### config.mk
export PLATFORM = ihp-sg13g2
export DESIGN_NAME = ex_mem_stage
export DESIGN_NICKNAME = d
export VERILOG_FILES = /design/src/rtl/ex_mem_stage.sv
export SDC_FILE = /design/constraint.sdc
export NUM_CORES = 1
export LEC_CHECK = 0
export BUFFER_PORTS_ARGS = -buffer_cell sg13g2_buf_2
export CORE_MARGIN = 20
export CORE_UTILIZATION = 51
export CTS_BUF_LIST = sg13g2_buf_4 sg13g2_buf_8 sg13g2_buf_16
export CTS_CLUSTER_SIZE = 5
export DETAILED_ROUTE_END_ITERATION = 7
export PLACE_DENSITY = 0.74
export SETUP_SLACK_MARGIN = 0.05
export SYNTH_ARGS = -nofsm -noshare
export SYNTH_HDL_FRONTEND = slang
export SYNTH_SLANG_ARGS = --single-unit
### constraint.sdc
create_clock -name clk -period 6.67 [get_ports clk]
set_input_delay 0.3335 -clock clk [delete_from_list [all_inputs] [get_ports clk]]
set_output_delay 0.3335 -clock clk [all_outputs]
set_load 0.02 [all_outputs]
### src/rtl/ex_mem_stage.sv
// EX->MEM pipeline boundary: two-entry (output reg + skid) buffer with a registered branch redirect.
// Optional perf counters are enabled with `define EX_MEM_PERF_EN.
module ex_mem_stage #(
    parameter int XLEN  = 32,
    parameter int RD_W  = 5,
    parameter int CNT_W = 32
) (
    input  logic            clk,
    input  logic            rstn,
    input  logic            valid_ex,
    input  logic            flush_ex,
    input  logic            alu_ready,
    input  logic [XLEN-1:0] alu_result_ex,
    input  logic            branch_alu,
    input  logic            jalr_ex,
    input  logic [XLEN-1:0] pc_ex,
    input  logic [XLEN-1:0] src_a_ex,
    input  logic [XLEN-1:0] imm_ex,
    input  logic [XLEN-1:0] store_data_ex,
    input  logic [RD_W-1:0] rd_ex,
    input  logic            reg_write_ex,
    input  logic            mem_read_ex,
    input  logic            mem_write_ex,
    input  logic            data_ready_mem,
    output logic            stall_ex,
    output logic            valid_mem,
    output logic [XLEN-1:0] alu_result_mem,
    output logic [XLEN-1:0] store_data_mem,
    output logic [RD_W-1:0] rd_mem,
    output logic            reg_write_mem,
    output logic            mem_read_mem,
    output logic            mem_write_mem,
    output logic            redirect,
    output logic [XLEN-1:0] redirect_pc
`ifdef EX_MEM_PERF_EN
    ,
    output logic [CNT_W-1:0] perf_branch_cnt,
    output logic [CNT_W-1:0] perf_stall_cnt
`endif
);

    localparam logic [1:0] EMPTY = 2'd0;
    localparam logic [1:0] ONE   = 2'd1;
    localparam logic [1:0] FULL  = 2'd2;

    typedef struct packed {
        logic [XLEN-1:0] res;
        logic [XLEN-1:0] sd;
        logic [RD_W-1:0] rd;
        logic            rw;
        logic            mr;
        logic            mw;
    } entry_t;

    logic [1:0]      state;
    entry_t          out_q;
    entry_t          skid_q;
    entry_t          in_e;
    logic            accept;
    logic            pop;
    logic [XLEN-1:0] jalr_sum;
    logic [XLEN-1:0] target;

    always_comb begin
        in_e     = '0;
        in_e.res = alu_result_ex;
        in_e.sd  = store_data_ex;
        in_e.rd  = rd_ex;
        in_e.rw  = reg_write_ex;
        in_e.mr  = mem_read_ex;
        in_e.mw  = mem_write_ex;
    end

    assign accept   = valid_ex & alu_ready & ~flush_ex & (state != FULL);
    assign pop      = valid_mem & data_ready_mem;
    assign stall_ex = valid_ex & ~flush_ex & (~alu_ready | (state == FULL));

    assign jalr_sum = src_a_ex + imm_ex;
    assign target   = jalr_ex ? {jalr_sum[XLEN-1:1], 1'b0} : (pc_ex + imm_ex);

    always_ff @(posedge clk or negedge rstn) begin
        if (!rstn) begin
            state  <= EMPTY;
            out_q  <= '0;
            skid_q <= '0;
        end else begin
            case (state)
                EMPTY: begin
                    if (accept) begin
                        out_q <= in_e;
                        state <= ONE;
                    end
                end
                ONE: begin
                    if (accept && pop) begin
                        out_q <= in_e;
                    end else if (accept) begin
                        skid_q <= in_e;
                        state  <= FULL;
                    end else if (pop) begin
                        state <= EMPTY;
                    end
                end
                FULL: begin
                    if (pop) begin
                        out_q <= skid_q;
                        state <= ONE;
                    end
                end
                default: state <= EMPTY;
            endcase
        end
    end

    always_ff @(posedge clk or negedge rstn) begin
        if (!rstn) begin
            redirect    <= 1'b0;
            redirect_pc <= '0;
        end else begin
            redirect <= accept & branch_alu;
            if (accept && branch_alu) begin
                redirect_pc <= target;
            end
        end
    end

    assign valid_mem      = (state != EMPTY);
    assign alu_result_mem = out_q.res;
    assign store_data_mem = out_q.sd;
    assign rd_mem         = out_q.rd;
    // Control bits are gated so a stale out reg never looks like a live write.
    assign reg_write_mem  = out_q.rw & valid_mem;
    assign mem_read_mem   = out_q.mr & valid_mem;
    assign mem_write_mem  = out_q.mw & valid_mem;

`ifdef EX_MEM_PERF_EN
    always_ff @(posedge clk or negedge rstn) begin
        if (!rstn) begin
            perf_branch_cnt <= '0;
            perf_stall_cnt  <= '0;
        end else begin
            if (redirect && (perf_branch_cnt != '1)) begin
                perf_branch_cnt <= perf_branch_cnt + 1'b1;
            end
            if (stall_ex && (perf_stall_cnt != '1)) begin
                perf_stall_cnt <= perf_stall_cnt + 1'b1;
            end
        end
    end
`endif

endmodule

# Word level (Yosys, flattened, before mapping)
# Index checks and enable logic that the tools add are counted.
# Widths: inputs -> output; s select.
[word_totals] regBits=179 in_bits=176 out_inout_bits=107 wordCells=58
[classes] addsub=2 eq_ne=8 muxes=11 bitwise_logic=14 reduce_logical=8
[op_table] operator="$mux 72" n=3
[op_table] operator="$pmux 72 s3" n=1
[op_table] operator="$add 32x32->32" n=2
[op_table] operator="$mux 32" n=1
[op_table] operator="$and 1x1->1" n=10
[op_table] operator="$mux 2" n=5
[op_table] operator="$ne 2x2->1 const B" n=5
[op_table] operator="$reduce_and 4->1" n=2
[op_table] operator="$pmux 2 s3" n=1
[op_table] operator="$ne 3x3->1 const B" n=1
[op_table] operator="$not 1->1" n=3
[op_table] operator="$reduce_and 3->1" n=1
[op_table] operator="$reduce_bool 3->1" n=1
[op_table] operator="$eq 2x1->1 const B" n=1
[op_table] operator="$eq 2x2->1 const B" n=1
[op_table] operator="$logic_and 1x1->1" n=2
[op_table] operator="$logic_not 2->1" n=1
[op_table] operator="$reduce_bool 2->1" n=1
[op_table] operator="$or 1x1->1" n=1

# Depth between registers and ports, before layout
# Gate-level depths: netlist of the first run.
[logic_depth] ltp_word=6 ltp_mapped=21 ltp_nobuf=15

# Least setup slack after synthesis of the first run
# No wires, ideal clock.
[synth_timing] path_type="input to register" startpoint="input port imm_ex[6]" endpoint="register redirect_pc[30]" setup_time_ps=138 arrival_ps=2360 t_required_ps=6532 slack_ps=4172 cell_stages=19 n_path_buf=4 path_cell_list="buf_16 > a221oi_1 > a21o_1 > o21ai_1 > a221oi_1 > buf_4 > o21ai_1 > buf_4 > a221oi_1 > a221oi_1 > nand3b_1 > buf_4 > nand4_1 > o21ai_1 > a22oi_1 > nand2_2 > o21ai_1 > xnor2_1 > a221oi_1"
[synth_between] elab_chain_len=2 word_cells_on_any_way=3 cone_classes="add/sub (2); mux (1)"
[synth_lines] item="start: declaration" line_no="18" rtl="input logic [XLEN-1:0] imm_ex,"
[synth_lines] item="$add 32x32->32, on equally long branches" line_no="79, 78"
[synth_lines] item="$mux 32 *" line_no="79" rtl="assign target = jalr_ex ? {jalr_sum[XLEN-1:1], 1'b0} : (pc_ex + imm_ex);"
[synth_lines] item="end signal: assignment" line_no="122" rtl="redirect_pc <= target;"
[synth_lines] item="end: declaration" line_no="34" rtl="output logic [XLEN-1:0] redirect_pc"
# Mark *: on every way between the ends. The rest lies on a longest branch, timed or not.
# A chain may end at the register's enable or synchronous reset.

# Worst setup path in the final report of the first run
[layout_timing] startpoint="input port imm_ex[4]" endpoint="register redirect_pc[31]"
# The elaborated chain is that of the path after synthesis.

==> results of run 1 <==
-- synthesized netlist by cell type (21+ instances only) --
| cell type | count |
|---|---|
| mux2_1 | 77 |
| dfrbpq_1 | 179 |
| a21oi_1 | 137 |
| nor2_1 | 68 |
| inv_1 | 35 |
| nand2_1 | 155 |
| xnor2_1 | 68 |
| o21ai_1 | 162 |
| and2_1 | 100 |
| nand3_1 | 24 |
| xor2_1 | 25 |
| buf_1 | 152 |
| nor3_1 | 21 |
-- state kept, by name, indices dropped and copies added (netlist names) --
name / flops
alu_result_mem: 32
out_q: 3
rd_mem: 5
redirect: 1
redirect_pc: 32
skid_q: 72
state: 2
store_data_mem: 32
-- how the worst max path moves through the flow --
stage | to | cells past startpoint
3_5_place_dp | redirect_pc[30] | 17
4_1_cts | redirect_pc[31] | 17
6_report | redirect_pc[31] | 17
2_1_floorplan | redirect_pc[30] | 19
3_3_place_gp | redirect_pc[31] | 17
5_1_grt | redirect_pc[30] | 17
-- placed cells by master (no fill, tap or decap) --
cell type  Yosys  routed
a221oi_1      12      12
nor3_1        21      21
o21ai_1      162     162
mux2_1        77      77
buf_1        152     108
xor2_1        25      25
and2_1       100     100
a21oi_1      137     137
nand4_1       14      14
dfrbpq_1     179     179
nor4_1         6       6
buf_2         13     282
a22oi_1       11      11
nand3_1       24      24
nor2_1        68      68
a21oi_2        2       2
buf_8          2      33
a21o_1        14      14
buf_16         2      16
or2_1         18      18
xnor2_1       68      68
nor4_2         3       3
nand2_2        1       1
nand3b_1       3       3
and3_1        11      11
nor2b_1       11      11
nand2_1      155     155
nand2b_1      12      12
inv_1         35      48
or3_1          7       7
-- worst register-to-register path, stage delays in order, from the launching register on --
cell and delay, ns:
dfrbpq_1 0.23, nor2_1 0.09, a21oi_1 0.10, nor2_1 0.05, a21oi_1 0.26, buf_1 0.24, buf_1 0.17, buf_1 0.19
buf_1 0.19, nand2_1 0.08, o21ai_1 0.05
-- metal layers --
layer / track usage / up-vias / routed length [um] / share of wire
Metal1: - / 5163 / - / -
Metal2: 0.2447 / 4523 / 22910 / 0.52
Metal3: 0.1569 / 215 / 19660 / 0.45
Metal4: 0.003627 / 0 / 1265 / 0.029
Metal5: 0 / - / 0 / 0
-- power by group through the flow --
stage / Combinational, uW / Clock, uW / Sequential, uW
2_1_floorplan: 430 / 0 / 1950
6_report: 673 / 1060 / 1940
4_1_cts: 679 / 1070 / 1950
3_3_place_gp: 661 / 0 / 1950
3_5_place_dp: 671 / 0 / 1960
5_1_grt: 740 / 1120 / 1970
-- final cells by class --
| class | count | area share |
|---|---|---|
| Multi-Input combinational cell | 962 | 0.4146 |
| Clock inverter | 13 | 0.002985 |
| Sequential cell | 179 | 0.3699 |
| Timing Repair Buffer | 390 | 0.1410 |
| Clock buffer | 49 | 0.06346 |
| Inverter | 35 | 0.008037 |
-- stage by stage --
stage,cell area (sq um),total power [uW],std cells,hold WS (ns)
6_report,23700,3680,1628,0.1524
5_1_grt,23700,3826,1628,0.1202
4_1_cts,23700,3698,1628,0.1324
3_5_place_dp,22130,2628,1566,0.2749
3_3_place_gp,22130,2609,1566,0.2697
2_1_floorplan,20260,2378,1353,0.2605
-- kinds of logic (layout without fill, tap and decap cells) --
group                  count (synthesis)  count (layout)  synth area share
multiplexers                          77              77           0.06895
XOR/XNOR                              93              93           0.06663
AND/OR/NAND/NOR                      454             454            0.1908
flip-flops                           179             179            0.4328
AO/OA/AOI/OAI                        338             338            0.1586
buffers and inverters                212             487           0.08221
==> reports/summary.txt, run 1 <==
Synthesis Warnings: 1
Port bufs: 282
Largest area contributor in the netlist: dfrbpq_1
Slew Limit Fails: 0
R2R cell count: 10
Combinational cell fraction of total power: 0.183
Crit path max-delay cell type: a221oi_1
Final Util: 0.6068
Detail Route Antenna Nets: 0
Register area: 8769 sq um
CP Capture Type: flip-flop
Setup Fix Bufs, Post-CTS: 0
WL final: 43.83 mm
Worst hold stages: 2
Hpwl dp: 35.72 mm
GRT Resource Usage Total: 0.09886
RR Startpoint: state[1]
Actual slew at the worst max-slew pin: 0.3922 ns
Detailed Routing Iterations Pass 1: 5
TAP cells: 0
Register share of total power: 0.528
Cts repair resizes: 0
Clk pwr share: 0.289
Final hold viol count: 0
Core outline area: 39060 sq um
F_max: 0.3400 GHz
WP buf/inv: 2
Critical path's top delay family: compound AO/OA/AOI/OAI gates
Root Buffer Master: buf_8
Row count: 52
Pre-CTS WS: 3.371 ns
Reg-to-reg slack, setup: 4.88 ns
Min-delay src: data_ready_mem
Max-fanout violation count: 1
Die width: 239.3 um
Worst Hold End: state[1]
Register area share after synthesis: 0.4328
Post-route setup TNS: 0 ns
CP Cell Sequence: buf_2, buf_1, a22oi_1, nand2b_1, a221oi_1, nor3_1, o21ai_1, o21ai_1, nand4_1, nand4_1, nor4_2, nor4_1, nor4_2, a21oi_1, o21ai_1, xnor2_1, a21o_1
Unrepaired setup endpoints after global routing: false
Number of global-route vias before repair: 9963
Max-slew headroom: 0.8436
Post-synthesis instance total: 1353
Crit Path Max Fanout: 8
Setup crit start kind: primary input
Critical path's most frequent cell: o21ai_1
Register bit total from synthesis: 179
Diode count: 0
Initial Util: 0.5187
Hold WC Path Type: primary input to flip-flop
Worst R2R End: store_data_mem[15]
Arrival time worst endpoint: 3.19 ns
Peak supply drop: 0.003758 V
TritonCTS clock tree: built
Crit Path Category: primary input to flip-flop
Fin crit share: 0.4409
Worst Setup SP: imm_ex[4]
First-pass GRT wire length: 67.34 mm
Drt first-iter violations: 466
Largest net degree at the start of global routing: 17
Final Critical Period: 2.941 ns
Share of cells above drive strength 1: 0.2070
Worst-path clk slew: 0.03 ns
Syn avg cell area: 14.98 sq um
GRT Residual Overflow: 0
Vias per cell: 6.082
Worst EP required: 6.92 ns
Most used DFF post-synth: dfrbpq_1
Post-Route Skew: 0.007186 ns
Failing checks: fanout limit
Fillers: 2056
Share of the synthesized area in the top cell type: 0.4328
Num ports: 283
Sw Share: 0.2236
Post-Syn Area: 20260 sq um
Die Area: 57270 sq um
CTS sink count: 179
Internal power: 2856 uW
Multi-input gate area: 9827 sq um
Syn-to-layout area delta: 16.99%
Endpoints failing setup: 0
Max-cap violations: 0
CP max stage delay: 0.34 ns
Sw Pwr: 822.8 uW
Synthesized net count: 1529
Clock Latency Late Sink: 0.37 ns
WL per Instance: 26.92 um
Gpl congestion: 0.5734
Initial antenna violation count: 0
Setup slack after layout: 3.729 ns
CTS H-tree depth: 5
Main area contributors after synthesis: dfrbpq_1, o21ai_1, mux2_1
Post-cts hold buffer count: 0
PwrDens: 155.3 nW/um^2
CTS Buf Count: 49
Fin nets: 1793
Status: finished with violations
Leakage: 1.121 uW
Die height: 239.3 um
DR DRC count: 0
Clk buf depth: 3
Vias post-DR: 9901
Cell variety after synth: 31
No activity file was read; power rests on OpenSTA's default activity.
==> inputs of run 2 (changes only) <==
CORE_UTILIZATION = 50   (was 51)
PLACE_DENSITY = 0.76   (was 0.74)
clock period = 2.62 ns   (was 6.67 ns; I/O delays follow)
==> run 2 against run 1 <==
Compared with the run above: the flow still finishes with violations (fanout limit); sequential share of layout area fell by 1.9 points; hold slack lost 0.14 ns; flip-flop and latch count unchanged; worst setup slack got worse by 3.4 ns; non-clock buffer count is 88 higher; design area up 5.5%; clock skew about the same; largest cell class unchanged.
==> reports/summary.txt, run 2 (synthesis results as in run 1) <==
Worst Setup SP: imm_ex[2]
Max-slew headroom: 0.8111 (-0.03245)
Post-route setup TNS: 0 ns (unchanged)
Status: finished with violations
WL final: 47.93 mm (+9.4%)
Setup crit start kind: primary input
Hpwl dp: 36.66 mm (+2.6%)
Max-fanout violation count: 1 (unchanged)
Share of cells above drive strength 1: 0.1981 (-0.008867)
Worst EP required: 2.87 ns (-4.05 ns)
Detail Route Antenna Nets: 0 (unchanged)
Worst hold margin: 0.01713 ns (-0.1353 ns)
TritonCTS clock tree: built
Hold WC Path Type: primary input to flip-flop
Clk buf depth: 3 (unchanged)
CTS H-tree depth: 5 (unchanged)
Post-Layout Cell Count: 1716 (+5.4%)
CP Cell Sequence: buf_2, a22oi_1, nand2b_1, a221oi_1, nor3_1, o21ai_1, o21ai_1, nand4_1, nand4_1, buf_1, nor4_2, nor4_1, nor4_2, a21oi_1, o21ai_1, xnor2_1, a21o_1
Diode count: 0 (unchanged)
Die Area: 58230 sq um (+1.7%)
Commonest non-fill, non-tap cells in the layout: buf_2, dfrbpq_1, o21ai_1
DR DRC count: 0 (unchanged)
Drt first-iter violations: 593 (+27%)
Min-delay src: imm_ex[22]
Port bufs: 282 (unchanged)
Largest net degree at the start of global routing: 17 (unchanged)
Vias per cell: 6.108 (+0.44%)
CP Capture Type: flip-flop
Setup Fix Bufs, Post-CTS: 0 (unchanged)
Register area: 8769 sq um (unchanged)
GRT Residual Overflow: 0 (unchanged)
Row count: 52 (unchanged)
Endpoints failing setup: 0 (unchanged)
CP max stage delay: 0.25 ns (-0.09 ns)
Metal2 Wirelength: 25.34 mm (+11%)
Detailed Routing Iterations Pass 1: 5 (unchanged)
WL per Instance: 27.93 um (+3.7%)
Die height: 241.3 um (+0.83%)
Setup slack after layout: 0.3174 ns (-3.412 ns)
Crit path max-delay cell type: nor4_2
First-pass GRT wire length: 73.46 mm (+9.1%)
TAP cells: 0 (unchanged)
Initial Util: 0.5125 (-0.006190)
Fin crit share: 0.8788
Worst-path clk slew: 0.03 ns (about the same)
Critical path's most frequent cell: o21ai_1
Core outline area: 39530 sq um (+1.2%)
Initial antenna violation count: 0 (unchanged)
GRT Resource Usage Total: 0.1066 (+0.007736)
Most flop-heavy register: skid_q
Failing checks: fanout limit
Die width: 241.3 um (+0.83%)
Metal3 routed wirelength: 21.04 mm (+7.0%)
Fillers: 1939 (-5.7%)
CTS sink count: 179 (unchanged)
Post-Route Skew: 0.007169 ns (-0.00001787 ns)
Root Buffer Master: buf_8
Clock Latency Late Sink: 0.37 ns (about the same)
Leakage: 1.108 uW (-1.2%)
Gpl congestion: 0.5767 (+0.58%)
Largest register FFs: 72 (unchanged)
Most common cell after layout, fill and taps aside: buf_2
Syn-to-layout area delta: 23.44%
Num ports: 283 (unchanged)
Unrepaired setup endpoints after global routing: false
Slew Limit Fails: 0 (unchanged)
Multi-input gate area: 9827 sq um (unchanged)
RR Startpoint: state[0]
Peak supply drop: 0.005599 V (+49%)
Final Critical Period: 2.303 ns
Crit Path Category: primary input to flip-flop
Vias post-DR: 10480 (+5.9%)
Inst Count DP: 1581 (+0.96%)
Fin nets: 1881 (+4.9%)
Max-cap violations: 0 (unchanged)
Arrival time worst endpoint: 2.55 ns (-0.64 ns)
CTS Buf Count: 49 (unchanged)
Final hold viol count: 0 (unchanged)
PwrDens: 380.9 nW/um^2 (+150%)
Pre-CTS WS: -0.03548 ns (-3.406 ns)
F_max: 0.4343 GHz
Metal4 WL post-DR: 1.513 mm (+20%)
Number of global-route vias before repair: 10600 (+6.4%)
Actual slew at the worst max-slew pin: 0.4735 ns (+0.08137 ns)
Crit Path Max Fanout: 7 (-1)
==> run 2: area by class of cell <==
class                      count  area share
clock buffer                  49     0.06014
clock inverter                13    0.002829
inverter                      35    0.007618
multi-input combinational    962      0.3929
sequential                   179      0.3506
timing repair buffer         478      0.1859
==> run 2: final timing paths <==
path	slack, ns	cells after the start	to
max	0.32	17	redirect_pc[31]
min	0.02	3	redirect_pc[22]
max reg2reg	0.82	9	alu_result_mem[24]
min reg2reg	0.28	2	store_data_mem[17]
max in group asynchronous	1.79	4	skid_q[56]
min in group asynchronous	0.21	2	store_data_mem[26]
==> run 2: layer usage <==
metal,global-route usage,share of wire
Metal5,0,0.00081
Metal4,0.003151,0.032
Metal3,0.1637,0.44
Metal2,0.2717,0.53
==> run 2: stage by stage <==
stage          utilization  instance area [sq um]  power (uW)
2_1_floorplan            -                  20260        6054
3_3_place_gp        0.5626                  22240        6659
3_5_place_dp        0.5626                  22240        6718
4_1_cts             0.6326                  25010        9531
5_1_grt             0.6326                  25010        9889
6_report            0.6326                  25010        9526
==> run 2: what timing repair did <==
item	CTS	global route
hold buffers	73	0
gates resized for setup	0	0
hold endpoints to repair	138	0
==> run 2: worst max-delay path: cells and delay by family <==
family	cells	cell delay (ns)
and+or+nand+nor	7	0.97
AOI/OAI and AO/OA	7	1.08
xor gates and xnor gates	1	0.11
buffers and inverters	2	0.25
==> run 2: power breakdown <==
part,internal (uW),switching (uW)
combinational,815,1010
sequential,4690,270
clock,1830,908
==> inputs of run 3 (changes only) <==
BUFFER_PORTS_ARGS = default   (was -buffer_cell sg13g2_buf_2)
CORE_ASPECT_RATIO = 0.75   (was default)
CORE_UTILIZATION = 51   (was 50)
DONT_BUFFER_PORTS = 1   (was default)
PLACE_DENSITY = 0.69   (was 0.76)
==> run 3 against run 2 <==
Compared with the run above: hold slack got worse by 0.11 ns; global-route usage decreased by 0.75 points; flip-flop and latch count is the same; clock-buffer cell count stayed put; utilization fell by 3.0 points; total power decreased by 4.3%; the flow finishes with violations (hold timing, fanout limit).
==> reports/summary.txt, run 3 (synthesis results as in run 1) <==
Status: finished with violations
Failing checks: hold timing, fanout limit
DR DRC count: 0 (unchanged)
GR Layer Usage Metal4: 0 (-0.003151)
Final Util: 0.6026 (-0.03001)
Port bufs: 0 (-100%)
Crit path to: redirect_pc[31]
Gpl congestion: 0.5690 (-1.3%)
Final Critical Period: 2.462 ns (+0.1597 ns)
WP buf/inv: 4 (+2)
RR Startpoint: state[0]
Worst EP required: 2.87 ns (about the same)
Core outline area: 38240 sq um (-3.3%)
Peak supply drop: 0.004428 V (-21%)
Critical path's top delay family: compound AO/OA/AOI/OAI gates
Slew Limit Fails: 0 (unchanged)
Fin nets: 1616 (-14%)
Clk pwr share: 0.301 (+0.014)
Worst hold margin: -0.08982 ns (-0.1069 ns)
Initial antenna violation count: 0 (unchanged)
CP Cell Sequence: dlygate4sd3_1, inv_1, nor3_1, a221oi_1, nor3_1, o21ai_1, o21ai_1, nand4_1, nand4_1, buf_1, nor4_2, buf_2, nor4_1, nor4_2, a21oi_1, o21ai_1, xnor2_1, a21o_1
Num ports: 283 (unchanged)
Crit Path Category: primary input to flip-flop
Clk buf depth: 3 (unchanged)
PwrDens: 395.7 nW/um^2 (+3.9%)
Post-Route Skew: 0.03270 ns (+0.02553 ns)
Unrepaired setup endpoints after global routing: true
Largest register FFs: 72 (unchanged)
Metal3 Use GR: 0.1685 (+0.004844)
CTS Buf Count: 49 (unchanged)
Crit path max-delay cell type: dlygate4sd3_1
R2R cell count: 6 (-3)
Max-cap violations: 0 (unchanged)
TritonCTS clock tree: built
CP max stage delay: 0.36 ns (+0.11 ns)
Fillers: 1929 (-0.52%)
Max-fanout violation count: 2 (+1)
Sw Share: 0.2178 (-0.01191)
Actual slew at the worst max-slew pin: 0.3833 ns (-0.09024 ns)
Share of cells above drive strength 1: 0.04135 (-0.1568)
Row count: 44 (-15%)
Register share of total power: 0.578 (+0.057)
Worst Setup SP: imm_ex[1]
GRT Residual Overflow: 0 (unchanged)
Die Area: 57440 sq um (-1.4%)
Setup crit start kind: primary input
WL per Instance: 30.82 um (+10%)
CTS sink count: 179 (unchanged)
F_max: 0.4061 GHz (-6.5%)
Vias per cell: 6.478 (+6.1%)
Internal power: 7132 uW (-2.8%)
Most used routing layer: Metal2
Root Buffer Master: buf_8
Most common cell after layout, fill and taps aside: dfrbpq_1
GRT Resource Usage Total: 0.09909 (-0.007506)
Total power: 9119 uW (-4.3%)
Largest net degree at the start of global routing: 138 (+121)
Commonest non-fill, non-tap cells in the layout: dfrbpq_1, o21ai_1, nand2_1
Worst path depth: 18 (+1)
Die height: 212.6 um (-12%)
Reg-to-reg slack, setup: 0.86 ns (+0.04 ns)
Detailed Routing Iterations Pass 1: 4 (-1)
Max-slew headroom: 0.8471 (+0.03599)
Critical path's most frequent cell: o21ai_1
Hpwl dp: 32.72 mm (-11%)
Arrival time worst endpoint: 2.71 ns (+0.16 ns)
Final hold viol count: 101 (+101)
Detail Route Antenna Nets: 0 (unchanged)
TAP cells: 0 (unchanged)
Sw Pwr: 1986 uW (-9.2%)
CTS H-tree depth: 5 (unchanged)
Drt first-iter violations: 481 (-19%)
Combinational cell fraction of total power: 0.121 (-0.071)
WL final: 44.73 mm (-6.7%)
First-pass GRT wire length: 66.97 mm (-8.8%)
Clock Latency Late Sink: 0.39 ns (+0.02 ns)
Hold WC Path Type: primary input to asynchronous set/reset pin
Crit Path Max Fanout: 5 (-2)
Worst-path clk slew: 0.03 ns (about the same)
Fin crit share: 0.9398 (+0.06095)
Initial Util: 0.5298 (+0.01731)
Most flop-heavy register: skid_q
Endpoints failing setup: 0 (unchanged)
Diode count: 0 (unchanged)
Syn-to-layout area delta: 13.74%
CP Capture Type: flip-flop
Vias post-DR: 9400 (-10%)
GR Metal2 Demand/Resource: 0.2346 (-0.03708)
Leakage: 1.121 uW (+1.1%)
Number of global-route vias before repair: 9556 (-9.9%)
Worst R2R End: redirect_pc[0]
Die width: 270.2 um (+12%)
## run 3: cell types whose count changed in the layout (fill, tap and decap cells not counted)
cell           before  now
buf_2             285    3
dlygate4sd3_1      73  120
a21oi_1           137  136
a21oi_2             2    3
buf_16             16   17
buf_1             120   89
## run 3: power groups by stage
stage          Clock, uW  Combinational (uW)  Sequential [uW]
3_3_place_gp           0                 875             5300
2_1_floorplan          0                1090             4960
3_5_place_dp           0                 899             5310
6_report            2740                1110             5270
5_1_grt             2900                1240             5340
4_1_cts             2760                1070             5290
## run 3: final cells by class
type                       count  area (sq um)  area share
multi-input combinational    962          9832      0.4267
sequential                   179          8769      0.3805
timing repair buffer         213          2678      0.1162
clock buffer                  49          1504     0.06527
inverter                      35         190.5    0.008267
clock inverter                13         70.76    0.003071
## run 3: timing repair
| item | 4_1_cts | 5_1_grt |
|---|---|---|
| hold buffers | 116 | 5 |
| setup endpoints to repair | 0 | 4 |
| gates resized for setup | 0 | 1 |
| setup buffers | 0 | 6 |
| endpoints found under the hold margin | 217 | 4 |
## run 3: worst min path at each step
stage                   start              end  slack (ns)  cells past startpoint
2_1_floorplan  data_ready_mem         state[1]        0.21                      1
5_1_grt                  rstn       skid_q[34]       0.006                      0
3_5_place_dp   data_ready_mem         state[1]        0.22                      1
6_report                 rstn       skid_q[34]       -0.09                      0
3_3_place_gp   data_ready_mem         state[1]        0.22                      1
4_1_cts          src_a_ex[30]  redirect_pc[30]      0.0001                      3
## run 3: per-stage QoR
stage / setup TNS (ns) / cells / instance area [sq um] / setup slack, ns / hold slack (ns)
5_1_grt: 0 / 1451 / 23040 / 0.006003 / 0.006241
3_5_place_dp: -0.03589 / 1255 / 19360 / -0.03589 / 0.2211
3_3_place_gp: 0 / 1255 / 19360 / 0.1017 / 0.2196
2_1_floorplan: 0 / 1353 / 20260 / 0.3245 / 0.2135
6_report: 0 / 1451 / 23040 / 0.1577 / -0.08982
4_1_cts: 0 / 1433 / 22830 / 0.1570 / 0.0001066
## run 3: per-layer routing
metal | share of wire | vias to the layer above | routed length (um)
Metal1 | - | 4823 | -
Metal2 | 0.52 | 4389 | 23110
Metal3 | 0.46 | 185 | 20700
Metal4 | 0.020 | 3 | 906
Metal5 | 0.00013 | - | 6
